File: config.mk
export PLATFORM = ihp-sg13g2
export DESIGN_NAME = music_player_stream
export DESIGN_NICKNAME = d
export VERILOG_FILES = /design/src/rtl/music_player_stream.sv
export SDC_FILE = /design/constraint.sdc
export NUM_CORES = 1
export LEC_CHECK = 0
export BUFFER_PORTS_ARGS = -buffer_cell sg13g2_buf_2
export CAP_MARGIN = 10
export CORE_ASPECT_RATIO = 2
export CORE_MARGIN = 35
export CORE_UTILIZATION = 50
export CTS_CLUSTER_DIAMETER = 30
export CTS_CLUSTER_SIZE = 6
export DETAILED_ROUTE_END_ITERATION = 10
export GPL_ROUTABILITY_DRIVEN = 0
export HOLD_SLACK_MARGIN = 0.02
export PLACE_DENSITY = 0.71
export SYNTH_ARGS = -nofsm -noshare
export SYNTH_HDL_FRONTEND = slang
export SYNTH_SLANG_ARGS = --single-unit
File: constraint.sdc
create_clock -name clk -period 3.7 [get_ports clk]
set_input_delay 0.74 -clock clk [delete_from_list [all_inputs] [get_ports clk]]
set_output_delay 0.74 -clock clk [all_outputs]
set_load 0.03 [all_outputs]
File: src/rtl/music_player_stream.sv
// Streams packed flash words through a two-slot prefetch buffer and emits one
// SAMPLE_W-bit lane per startsamplenow strobe, forward or backward over a wrapping address window.
module music_player_stream #(
  parameter int ADDR_W   = 23,
  parameter int DATA_W   = 32,
  parameter int SAMPLE_W = 16,
  parameter logic [ADDR_W-1:0] START_ADDR = '0,
  parameter logic [ADDR_W-1:0] END_ADDR   = 23'h7FFFF
) (
  input  logic                  clk,
  input  logic                  reset,
  input  logic                  kybrd_forward,
  input  logic                  kybrd_pause,
  input  logic                  kybrd_restart,
  input  logic                  startsamplenow,
  output logic [ADDR_W-1:0]     flsh_address,
  output logic                  flsh_read,
  input  logic                  flsh_waitrequest,
  input  logic [DATA_W-1:0]     flsh_readdata,
  input  logic                  flsh_readdatavalid,
  output logic [DATA_W/8-1:0]   flsh_byteenable,
  output logic [SAMPLE_W-1:0]   audio_data,
  output logic                  audio_strobe,
  output logic                  underrun
);

  localparam int N      = DATA_W / SAMPLE_W;
  localparam int LANE_W = (N > 1) ? $clog2(N) : 1;
  localparam logic [LANE_W-1:0] LAST_LANE = LANE_W'(N - 1);

  localparam logic [1:0] S_IDLE = 2'd0;
  localparam logic [1:0] S_REQ  = 2'd1;
  localparam logic [1:0] S_WAIT = 2'd2;

  logic [1:0]          state, state_n;
  logic [ADDR_W-1:0]   ptr, addr;
  logic                req_dir, drop, read_q;

  logic                cur_valid, cur_valid_n;
  logic [DATA_W-1:0]   cur_word, cur_word_n;
  logic                cur_dir, cur_dir_n;
  logic [LANE_W-1:0]   cur_lane, cur_lane_n;
  logic                nxt_valid, nxt_valid_n;
  logic [DATA_W-1:0]   nxt_word, nxt_word_n;
  logic                nxt_dir, nxt_dir_n;

  logic                play, accept, capture, last_lane;
  logic [LANE_W-1:0]   lane_sel;
  logic [SAMPLE_W-1:0] sample;

  function automatic logic [ADDR_W-1:0] step_addr(input logic [ADDR_W-1:0] a,
                                                  input logic fwd);
    if (fwd)
      return (a == END_ADDR) ? START_ADDR : a + 1'b1;
    else
      return (a == START_ADDR) ? END_ADDR : a - 1'b1;
  endfunction

  // Restart overrides any sample request in the same cycle.
  assign play      = startsamplenow && !kybrd_pause && !kybrd_restart;
  assign accept    = (state == S_REQ) && !flsh_waitrequest;
  assign capture   = (state == S_WAIT) && flsh_readdatavalid && !drop && !kybrd_restart;
  assign last_lane = (cur_lane == LAST_LANE);
  assign lane_sel  = cur_dir ? cur_lane : LAST_LANE - cur_lane;
  assign sample    = cur_word[lane_sel*SAMPLE_W +: SAMPLE_W];

  assign flsh_address    = addr;
  assign flsh_read       = read_q;
  assign flsh_byteenable = '1;

  always_comb begin
    state_n = state;
    case (state)
      S_IDLE:  if (!kybrd_restart && !nxt_valid) state_n = S_REQ;
      S_REQ:   if (!flsh_waitrequest) state_n = S_WAIT;
      S_WAIT:  if (flsh_readdatavalid) state_n = S_IDLE;
      default: state_n = S_IDLE;
    endcase
  end

  // Consumption is applied before capture so a word arriving as CUR drains lands in CUR.
  always_comb begin
    cur_valid_n = cur_valid;
    cur_word_n  = cur_word;
    cur_dir_n   = cur_dir;
    cur_lane_n  = cur_lane;
    nxt_valid_n = nxt_valid;
    nxt_word_n  = nxt_word;
    nxt_dir_n   = nxt_dir;
    if (play && cur_valid) begin
      if (last_lane) begin
        cur_valid_n = nxt_valid;
        cur_word_n  = nxt_word;
        cur_dir_n   = nxt_dir;
        cur_lane_n  = '0;
        nxt_valid_n = 1'b0;
      end else begin
        cur_lane_n = cur_lane + 1'b1;
      end
    end
    if (capture) begin
      if (!cur_valid_n) begin
        cur_valid_n = 1'b1;
        cur_word_n  = flsh_readdata;
        cur_dir_n   = req_dir;
        cur_lane_n  = '0;
      end else begin
        nxt_valid_n = 1'b1;
        nxt_word_n  = flsh_readdata;
        nxt_dir_n   = req_dir;
      end
    end
    if (kybrd_restart) begin
      cur_valid_n = 1'b0;
      nxt_valid_n = 1'b0;
      cur_lane_n  = '0;
    end
  end

  always_ff @(posedge clk) begin
    if (reset) begin
      state        <= S_IDLE;
      read_q       <= 1'b0;
      addr         <= START_ADDR;
      ptr          <= START_ADDR;
      req_dir      <= 1'b1;
      drop         <= 1'b0;
      cur_valid    <= 1'b0;
      cur_word     <= '0;
      cur_dir      <= 1'b1;
      cur_lane     <= '0;
      nxt_valid    <= 1'b0;
      nxt_word     <= '0;
      nxt_dir      <= 1'b1;
      audio_data   <= '0;
      audio_strobe <= 1'b0;
      underrun     <= 1'b0;
    end else begin
      state  <= state_n;
      read_q <= (state_n == S_REQ);

      if (state == S_IDLE && state_n == S_REQ) begin
        addr    <= ptr;
        req_dir <= kybrd_forward;
      end

      // A request already committed when restart hit must not move the fresh pointer.
      if (kybrd_restart)
        ptr <= kybrd_forward ? START_ADDR : END_ADDR;
      else if (accept && !drop)
        ptr <= step_addr(addr, req_dir);

      if (kybrd_restart && (state == S_REQ || (state == S_WAIT && !flsh_readdatavalid)))
        drop <= 1'b1;
      else if (state == S_WAIT && flsh_readdatavalid)
        drop <= 1'b0;

      cur_valid <= cur_valid_n;
      cur_word  <= cur_word_n;
      cur_dir   <= cur_dir_n;
      cur_lane  <= cur_lane_n;
      nxt_valid <= nxt_valid_n;
      nxt_word  <= nxt_word_n;
      nxt_dir   <= nxt_dir_n;

      audio_strobe <= play && cur_valid;
      underrun     <= play && !cur_valid;
      if (play && cur_valid)
        audio_data <= sample;
    end
  end

endmodule

=== Word level (Yosys, flattened, before mapping) ===
Index checks and enable logic that the tools add are counted.

* Register bits after elaboration: 138
* Input port bits: 40
* Output and inout bits: 46
* Word-level logic and storage cells: 84

* Add/subtract/negate cells: 4
* Equality and inequality tests: 4
* Shifts and indexed selects: 1
* Mux-type cells: 32
* Reduce and logical (&&, ||, !) cells: 27

{| class="wikitable"
|+ Operators with widths
! kind !! number
|-
| 32-bit 2-to-1 mux || 4
|-
| 23-bit 2-to-1 mux || 5
|-
| 32-bit by 6-bit variable part select with 16-bit output || 1
|-
| 23-bit by 1-bit adder with 23-bit output, second input constant || 1
|-
| 23-bit by 19-bit equality test with 1-bit output, second input constant || 1
|-
| 23-bit zero test || 1
|-
| 23-bit by 1-bit subtractor with 23-bit output, second input constant || 1
|-
| 19-bit 2-to-1 mux || 1
|-
| 1-bit 2-to-1 mux || 18
|-
| 1-bit logical AND || 13
|-
| 1-bit zero test || 7
|-
| 2-bit 2-to-1 mux || 3
|-
| 2-bit case mux with 3 select lines || 1
|-
| 2-bit by 1-bit equality test with 1-bit output, second input constant || 2
|-
| 2-bit nonzero test || 2
|-
| 2-bit equality test, second input constant || 1
|-
| 2-bit zero test || 1
|-
| 2-bit AND reduction || 1
|-
| 2-bit OR reduction || 1
|-
| 1-bit adder, second input constant || 1
|-
| 1-bit logical OR || 1
|-
| 1-bit subtractor, first input constant || 1
|}

=== Logic depth before layout (Yosys ltp) ===
Gate-level depths: netlist of the first run.

* Depth in word-level cells: 7
* Mapped depth: 9

=== Least setup slack after synthesis of the first run ===
OpenSTA, ideal clock, no wires.

* Kind: input-to-reg
* Start point: input reset
* End point: register ptr[17]
* Arrival: 1.585 ns
* Required time: 3.584 ns
* Setup slack: 1.999 ns
* Stages on the path: 6
* Buffers on the path: 2
* Cell sequence: buf_1 -> or2_1 -> buf_1 -> nor4_1 -> and4_1 -> or3_1

{| class="wikitable"
|+ RTL lines
! what !! RTL line !! RTL
|-
| start: declaration || 11 || <nowiki>input logic reset,</nowiki>
|-
| end signal: assignment || 149 || <nowiki>ptr <= kybrd_forward ? START_ADDR : END_ADDR;</nowiki>
|-
| end signal: assignment || 151 || <nowiki>ptr <= step_addr(addr, req_dir);</nowiki>
|-
| end: declaration || 36 || <nowiki>logic [ADDR_W-1:0] ptr, addr;</nowiki>
|}

=== Worst setup path after layout of the first run ===
* Start point: input kybrd_pause
* End point: register cur_word[9]

* Longest elaborated chain between the ends: 7

{| class="wikitable"
|+ Ends and longest elaborated chain
! what !! RTL line !! RTL
|-
| start: declaration || 13 || <nowiki>input logic kybrd_pause,</nowiki>
|-
| 1-bit zero test (*) || 60 || <nowiki>assign play = startsamplenow && !kybrd_pause && !kybrd_restart;</nowiki>
|-
| 1-bit logical AND (*) (2 in series) || 60 ||
|-
| 1-bit logical AND (*) || 90 || <nowiki>if (play && cur_valid) begin</nowiki>
|-
| 32-bit 2-to-1 mux / 1-bit 2-to-1 mux (equally long branches) || 90 ||
|-
| 32-bit 2-to-1 mux || 102 || <nowiki>if (!cur_valid_n) begin</nowiki>
|-
| 32-bit 2-to-1 mux (*) || 101 || <nowiki>if (capture) begin</nowiki>
|-
| end signal: assignment || 159 || <nowiki>cur_word <= cur_word_n;</nowiki>
|-
| end: declaration || 40 || <nowiki>logic [DATA_W-1:0] cur_word, cur_word_n;</nowiki>
|}

Every way passes the cells marked *; elsewhere a longest branch is shown, timed or not.
A chain may end at the register's enable or synchronous reset.

==> results.yml, run 1 <==
setup_path:
  cp_slowest_cell: "buf_1"
  crit_path_frequent_cell: "buf_1"
  path_cells: "buf_2 > nand3b_1 > nor3_1 > buf_1 > buf_1 > buf_1 > mux2_1 > nor2_1 > nor3_1"
  cpPeakStageDelay_ns: 0.28
  cp.required_ns: 3.94
  cp-end-kind: "register"
  critPathKind: "input pin to register"
  worstSetupStartpointType: "input pin"
  crit_arrival_ns: 2.26
  critPathBufInv: 4
  worstPathMaxFanout: 8
  crit_family: "buffers and inverters"
sta:
  setup_viol: 0
  drv_fanout: 1
  worst_pin_slew_ns: 0.5128
  fin_crit_sh_pct: 54.70
  slew_headroom_pct: 79.55
  slew_violations: 0
  fin_tns_setup_ns: 0
  rsz0062_at_grt: "false"
  skew_ns: 0.01478
  worst_hold_slack_ns: 0.2811
  fmax_ghz: 0.4941
  hold_viol_final: 0
  fin_crit_ns: 2.024
floorplan:
  die_x_um: 186.8
  fp.dieArea_sq_um: 56700
  n_tap_cell: 0
  coreArea_sq_um: 26890
  initial_utilization_pct: 50.71
  ios: 86
  die_h_um: 303.6
  rows: 61
layout:
  final_net_count: 1139
  drive_above_1_share_pct: 12.93
  layout_commonest_cell: "tiehi"
  design_area_sq_um: 16600
  fillers: 1446
  most-common-layout-cells: "141 x tiehi, 137 x dfrbpq_1, 119 x nand2_1, 115 x nor2_1, 87 x a21oi_1"
  syn2layout_area_growth_pct: 21.68
  insertedDiodeCount: 0
synth:
  synth.avg_cell_area_sq_um: 16.47
  synth_top_area_share_pct: 49.21
  syn_inst: 828
  synthTopCellsByArea: "dfrbpq_1 49%, mux2_1 7.7%, nand2_1 6.3%, nor2_1 6.1%, a21oi_1 5.8%"
  syn_area_sq_um: 13640
  synth_cell_types: 38
  synth_flop_cell: "dfrbpq_1"
  synth-seq-cells: 137
  ys_seq_area_share_pct: 49.21
  synth.largest_area_cell: "dfrbpq_1"
  synth_warnings: 1
cts:
  cts.clk_slew.worst_paths_ns: 0.03
  post-cts-setup-buffers: 0
  cts.sinks: 137
  clockRootBuffer: "buf_8"
  cts_max_level: 5
  clk_latency_ns: 0.38
  clockBufferDepth: 3
  cts_tree: "built"
  cts_resized: 0
  holdBufCountCts: 0
  cts_buffers: 49
route:
  viasPerCell: 5.636
  drcViolationCount: 0
  drt_pre_antenna_iters: 4
  via_count: 6233
  wirelength_um: 27590
  avgRoutedWirePerCell_um: 24.94
  drt_iter0_markers: 337
  ant_nets: 0
worst_hold_path:
  hp-class: "register to register"
global_routing:
  first_global_vias: 6249
  grt_max_degree: 17
  gr-total-overflow: 0
  antenna_found_initial: 0
  grt_pass1_wl_um: 42940
  track_usage_pct: 6.657
run_status:
  status: "finished, violations left"
  failed_checks: "fanout limit"
placed_design:
  io_buffers: 81
  dpl.hpwl_um: 21820
  placedInstanceArea_sq_um: 15040
pwr:
  ir_drop_mv: 2.926
  power_leakage_nw: 725.4
  p_per_area_nw_per_um2: 245.9
job:
  maxCapViolations: 0
[synthesized netlist by cell type (6+ instances only)]
master,n
nand2b_1,7
nor2_1,115
a221oi_1,6
buf_8,10
nor3_1,75
nand3b_1,6
o21ai_1,15
inv_1,8
nand4_1,9
and4_1,6
and2_1,6
dfrbpq_1,137
buf_2,15
nand3_1,17
nand2_1,119
mux2_1,58
and3_1,11
a21oi_1,87
nor4_2,6
or2_1,8
xnor2_1,9
buf_4,9
buf_1,48
nor4_1,8
or4_1,6
[power by group]
part	switching (W)	internal, W	total (W)
registers	0.0000175	0.00204	0.00206
logic	0.000129	0.0000693	0.000199
clock network	0.000535	0.00129	0.00182
total	0.000682	0.00340	0.00408
[logic make-up (layout without fill, tap and decap cells)]
kind of cell    after synthesis  in the layout  synth area share (%)
simple gates                412            412                 26.39
flops                       137            137                 49.21
compound gates              116            116                 8.127
buf+inv                      93            231                 7.330
mux                          58             58                 7.716
xor+xnor                     11             11                 1.171
other cells                   1            141               0.05321
[cell type report]
cell class / count / area (sq um) / share of cell area [%]
clock buffers: 49 / 1504 / 9.063
clock inverters: 9 / 48.99 / 0.2952
inverters: 8 / 43.55 / 0.2624
multi-input cells: 597 / 5920 / 35.67
flip-flops and latches: 137 / 6711 / 40.44
tie cells: 141 / 1023 / 6.166
repair buffers: 165 / 1344 / 8.101
[flip-flops by register name (all words and copies together) (netlist names), 2 cells and up]
register / count
flsh_address: 23
ptr: 23
nxt_word: 32
state: 2
audio_data: 16
cur_word: 32
[through the flow]
step / util [%] / total power [W] / setup WS, ns / cells
6_report: 61.71 / 0.004082 / 1.676 / 1106
5_1_grt: 61.71 / 0.004199 / 1.494 / 1106
4_1_cts: 61.71 / 0.004099 / 1.689 / 1106
3_5_place_dp: 55.93 / 0.002272 / 1.312 / 1048
3_3_place_gp: 55.93 / 0.002271 / 1.353 / 1048
2_1_floorplan: - / 0.002220 / 1.999 / 968
[worst register-to-register path, stage by stage, from the launching register on]
cell and delay [ns]:
dfrbpq_1 0.25, nand3b_1 0.24, nor3_1 0.24, buf_1 0.28, buf_1 0.20, buf_1 0.23, mux2_1 0.21, nor2_1 0.06
nor3_1 0.05
[layer usage]
layer	share of wire (%)	wire [um]	GRT usage (%)	vias to the layer above
Metal1	-	-	-	3348
Metal2	59	16260	18.56	2748
Metal3	38	10390	8.907	137
Metal4	3.4	944	0.05341	0
Metal5	0	0	0	-
[final timing paths]
check	from	end	slack, ns	cells past startpoint
setup reg to reg	cur_valid	cur_word[9]	1.82	8
setup / recovery	kybrd_pause	cur_word[9]	1.68	9
hold / removal	ptr[14]	flsh_address[14]	0.28	2
hold reg to reg	ptr[14]	flsh_address[14]	0.28	2
Power figures use the tool's default switching activity.
==> inputs of run 2 (changes only) <==
==> constraint.sdc (replaced) <==
create_clock -name clk -period 1.96 [get_ports clk]
set_input_delay 0.392 -clock clk [delete_from_list [all_inputs] [get_ports clk]]
set_output_delay 0.392 -clock clk [all_outputs]
set_load 0.03 [all_outputs]
==> run 2 against run 1 <==
- the run still ends with fanout limit unresolved
- non-clock buffer count rose by 15
- final area rose by 1.1%
- worst setup slack got worse by 1.4 ns
- worst hold slack got worse by 0.078 ns
- sequential cell count did not move
- first-iteration DRC count fell by 6.5%
- critical path depth fell by 2
- global-route usage rose by 0.17 points
- critical path type is now register to register
- largest cell class unchanged
==> results.yml, run 2 (same netlist as run 1, synthesis figures left out) <==
run_status:
  status: "finished, violations left"
  failed_checks: "fanout limit"
layout:
  layout_commonest_cell: "tiehi"
  multi_input_area_sq_um: 5920
  syn2layout_area_growth_pct: 23.08
  fillers: 1479
  reg.largest.list: "cur_word: 32 flops, nxt_word: 32 flops"
  insertedDiodeCount: 0
  most-common-layout-cells: "141 x tiehi, 137 x dfrbpq_1, 119 x nand2_1, 115 x nor2_1"
  register_area_sq_um: 6711
  final_net_count: 1154
  drive_above_1_share_pct: 13.83
setup_path:
  crit_path_frequent_cell: "nor3_1"
  critPathKind: "register to register"
  worstPathMaxFanout: 8
  cp_slowest_cell: "nor3_1"
  path_cells: "nand3b_1 > nor3_1 > buf_2 > buf_1 > mux2_1 > nor2_1 > nor3_1"
  cpPeakStageDelay_ns: 0.40
  critPathBufInv: 2
  crit_arrival_ns: 1.88
  worstSetupStartpointType: "register"
  cp.required_ns: 2.20
  cp-end-kind: "register"
  crit_family: "simple AND/OR/NAND/NOR gates"
cts:
  cts_resized: 0
  post-cts-setup-buffers: 0
  clockRootBuffer: "buf_8"
  clockBufferDepth: 3
  cts_buffers: 49
  cts_tree: "built"
  cts.sinks: 137
  clk_latency_ns: 0.37
  cts_max_level: 5
  holdBufCountCts: 0
  cts.clk_slew.worst_paths_ns: 0.03
sta:
  fin_crit_sh_pct: 83.86
  fmax_ghz: 0.6084
  slew_headroom_pct: 77.19
  fin_tns_setup_ns: 0
  hold_viol_final: 0
  rsz0062_at_grt: "false"
  slew_violations: 0
  worst_pin_slew_ns: 0.5719
  drv_fanout: 1
  setup_viol: 0
  skew_ns: 0.01057
  fin_crit_ns: 1.644
pwr:
  p_per_area_nw_per_um2: 459.8
  power_leakage_nw: 708.9
  power_w: 0.007718
  ir_drop_mv: 5.650
placed_design:
  io_buffers: 81
  dpl.hpwl_um: 22350
global_routing:
  antenna_found_initial: 0
  grt_max_degree: 17
  grt_pass1_wl_um: 43880
  first_global_vias: 6342
  track_usage_pct: 6.826
  gr-total-overflow: 0
route:
  via_count: 6347
  drt_pre_antenna_iters: 4
  drcViolationCount: 0
  wirelength_um: 28330
  drt_iter0_markers: 315
  avgRoutedWirePerCell_um: 25.27
  ant_nets: 0
  viasPerCell: 5.662
floorplan:
  coreArea_sq_um: 26890
  die_h_um: 303.6
  initial_utilization_pct: 50.71
  ios: 86
  rows: 61
  n_tap_cell: 0
  fp.dieArea_sq_um: 56700
  die_x_um: 186.8
worst_hold_path:
  hp-class: "input pin to register"
job:
  maxCapViolations: 0
==> run 2: cell types whose count changed in the layout (fill, tap and decap cells not counted) <==
| cell | delta |
|---|---|
| buf_2 | +6 |
| buf_1 | +3 |
| buf_4 | +3 |
| buf_8 | +3 |
==> run 2: where the power goes <==
group	total (W)	internal, W	switching [W]
sequential	0.00389	0.00386	0.0000321
clock	0.00345	0.00243	0.00102
combinational	0.000381	0.000134	0.000247
==> run 2: final timing paths <==
| kind | slack, ns | startpoint | end | depth (start not counted) |
|---|---|---|---|---|
| max | 0.32 | cur_valid | cur_word[3] | 7 |
| min | 0.20 | flsh_readdata[2] | nxt_word[2] | 3 |
| min reg2reg | 0.28 | ptr[14] | flsh_address[14] | 2 |
| max reg2reg | 0.32 | cur_valid | cur_word[3] | 7 |
==> run 2: tightest hold or removal path: stages <==
cell and delay (ns):
buf_2 0.06, nand2_1 0.03, a21oi_1 0.05
==> run 2: layout make-up <==
type                       instances  share of cell area (%)
clock buffer                      49                   8.960
inverter                           8                  0.2594
sequential                       137                   39.98
timing repair buffer             180                   9.144
tie                              141                   6.096
clock inverter                     9                  0.2918
multi-input combinational        597                   35.27
==> run 2: routing by layer <==
metal | up-vias | track usage [%] | share of wire (%) | wire [um]
Metal5 | - | 0 | 0.014 | 4
Metal4 | 2 | 0.1373 | 3.7 | 1044
Metal3 | 159 | 9.063 | 37 | 10580
Metal2 | 2801 | 19.04 | 59 | 16700
Metal1 | 3385 | - | - | -
==> run 2: metrics by stage <==
step	hold slack (ns)	instances	worst slack [ns]	instance area (sq um)	utilization, %
floorplan	0.2709	968	0.5323	14650	-
global placement	0.2820	1063	0.1373	15230	56.64
detailed placement	0.2870	1063	0.1608	15230	56.64
CTS	0.1797	1121	0.3136	16790	62.42
global route	0.1486	1121	0.2021	16790	62.42
finish	0.2035	1121	0.3163	16790	62.42
==> inputs of run 3 (changes only) <==
==> constraint.sdc (replaced) <==
create_clock -name clk -period 1.6 [get_ports clk]
set_input_delay 0.32 -clock clk [delete_from_list [all_inputs] [get_ports clk]]
set_output_delay 0.32 -clock clk [all_outputs]
set_load 0.03 [all_outputs]
==> run 3 against run 2 <==
- first-iteration DRC count is 17% higher
- critical path type unchanged
- sequential power is 22% higher
- sequential cell count stayed put
- the run still ends with fanout limit unresolved
- combinational power is 24% higher
- highest routed layer is now Metal4
- total power is 23% higher
- clock power is 23% higher
- sequential share of layout area is 0.16 points lower
- routed wire length is 3.1% higher
- maximum frequency is 14% higher
==> results.yml, run 3 (same netlist as run 1, synthesis figures left out) <==
run_status:
  failed_checks: "fanout limit"
  status: "finished, violations left"
global_routing:
  first_global_vias: 6376
  track_usage_pct: 6.927
  gr-total-overflow: 0
  grt_pass1_wl_um: 44400
  grt_max_degree: 17
  antenna_found_initial: 0
floorplan:
  n_tap_cell: 0
  coreArea_sq_um: 26890
  ios: 86
  die_h_um: 303.6
  die_x_um: 186.8
  initial_utilization_pct: 50.71
  rows: 61
  fp.dieArea_sq_um: 56700
sta:
  skew_ns: 0.006122
  worst_hold_slack_ns: 0.1328
  fmax_ghz: 0.6911
  slew_violations: 0
  slew_headroom_pct: 85.68
  fin_crit_sh_pct: 90.43
  drv_fanout: 1
  fin_tns_setup_ns: 0
  hold_viol_final: 0
  rsz0062_at_grt: "false"
  setup_viol: 0
  worst_pin_slew_ns: 0.3591
  fin_crit_ns: 1.447
placed_design:
  io_buffers: 81
  dpl.hpwl_um: 22940
worst_hold_path:
  hp-start: "flsh_readdata[26]"
  hold-path-cell-count: 3
  holdPathEnd: "nxt_word[26]"
  hp-class: "input pin to register"
cts:
  cts_buffers: 49
  post-cts-setup-buffers: 0
  cts_tree: "built"
  cts.sinks: 137
  clockBufferDepth: 3
  cts_max_level: 5
  cts_resized: 0
  cts.clk_slew.worst_paths_ns: 0.03
  holdBufCountCts: 0
  clk_latency_ns: 0.37
  clockRootBuffer: "buf_8"
route:
  avgRoutedWirePerCell_um: 25.79
  drcViolationCount: 0
  wirelength_um: 29200
  viasPerCell: 5.739
  ant_nets: 0
  drt_pre_antenna_iters: 4
  via_count: 6496
  drt_iter0_markers: 367
setup_path:
  cp-end-kind: "register"
  worstSetupStartpointType: "register"
  crit_arrival_ns: 1.67
  critPathKind: "register to register"
  r2r_start: "req_dir"
  rr_endpoint: "ptr[13]"
  r2r_setup_slack_ns: 0.15
  cp.required_ns: 1.82
  r2r_cells: 6
  worstPathMaxFanout: 7
layout:
  insertedDiodeCount: 0
  fillers: 1430
  multi_input_area_sq_um: 5920
  layout_commonest_cell: "tiehi"
  register_area_sq_um: 6711
  final_net_count: 1165
  most-common-layout-cells: "141 x tiehi, 137 x dfrbpq_1, 119 x nand2_1, 115 x nor2_1, 97 x buf_2"
  reg.largest.list: "cur_word: 32 flops, nxt_word: 32 flops"
  syn2layout_area_growth_pct: 23.57
  drive_above_1_share_pct: 14.31
pwr:
  ir_drop_mv: 7.527
  power_leakage_nw: 712.0
  p_per_area_nw_per_um2: 561.8
job:
  maxCapViolations: 0
[run 3: critical path, stage by stage (launching register included)]
cell and delay, ns:
dfrbpq_1 0.29, nand4_1 0.24, buf_1 0.18, nor4_1 0.17
a21oi_1 0.15, mux2_1 0.16, nor3_1 0.12
[run 3: per-stage QoR]
stage / area, sq um / total power, W / util, % / setup slack (ns) / instances
detailed placement: 15300 / 0.005263 / 56.89 / 0.01167 / 1074
CTS: 16850 / 0.009504 / 62.67 / 0.1440 / 1132
finish: 16850 / 0.009469 / 62.67 / 0.1531 / 1132
global placement: 15300 / 0.005257 / 56.89 / 0.06596 / 1074
global route: 16850 / 0.009739 / 62.67 / 0.01054 / 1132
floorplan: 14650 / 0.005133 / - / 0.1723 / 968
[run 3: report_power, final]
| part | switching, W | internal (W) |
|---|---|---|
| combinational | 0.000303 | 0.000168 |
| sequential | 0.0000411 | 0.00472 |
| clock | 0.00126 | 0.00298 |
[run 3: area by class of cell]
class	instances	share of cell area (%)
flip-flops and latches	137	39.82
multi-input cells	597	35.13
repair buffers	191	9.506
clock buffers	49	8.925
tie cells	141	6.072
clock inverters	9	0.2907
inverters	8	0.2584
[run 3: routing by layer]
| layer | track usage, % | wire [um] | up-vias |
|---|---|---|---|
| Metal5 | 0 | 0 | - |
| Metal4 | 0.1373 | 1262 | 0 |
| Metal2 | 19.85 | 17370 | 2922 |
| Metal3 | 8.771 | 10570 | 179 |
| Metal1 | - | - | 3395 |
[run 3: worst max path at each step]
stage	endpoint	from	slack, ns	cells after the start
floorplan	ptr[14]	flsh_address[7]	0.17	7
global placement	nxt_word[23]	startsamplenow	0.07	8
detailed placement	nxt_word[14]	startsamplenow	0.01	8
finish	ptr[13]	req_dir	0.15	6
global route	ptr[13]	req_dir	0.01	6
CTS	ptr[13]	req_dir	0.14	6
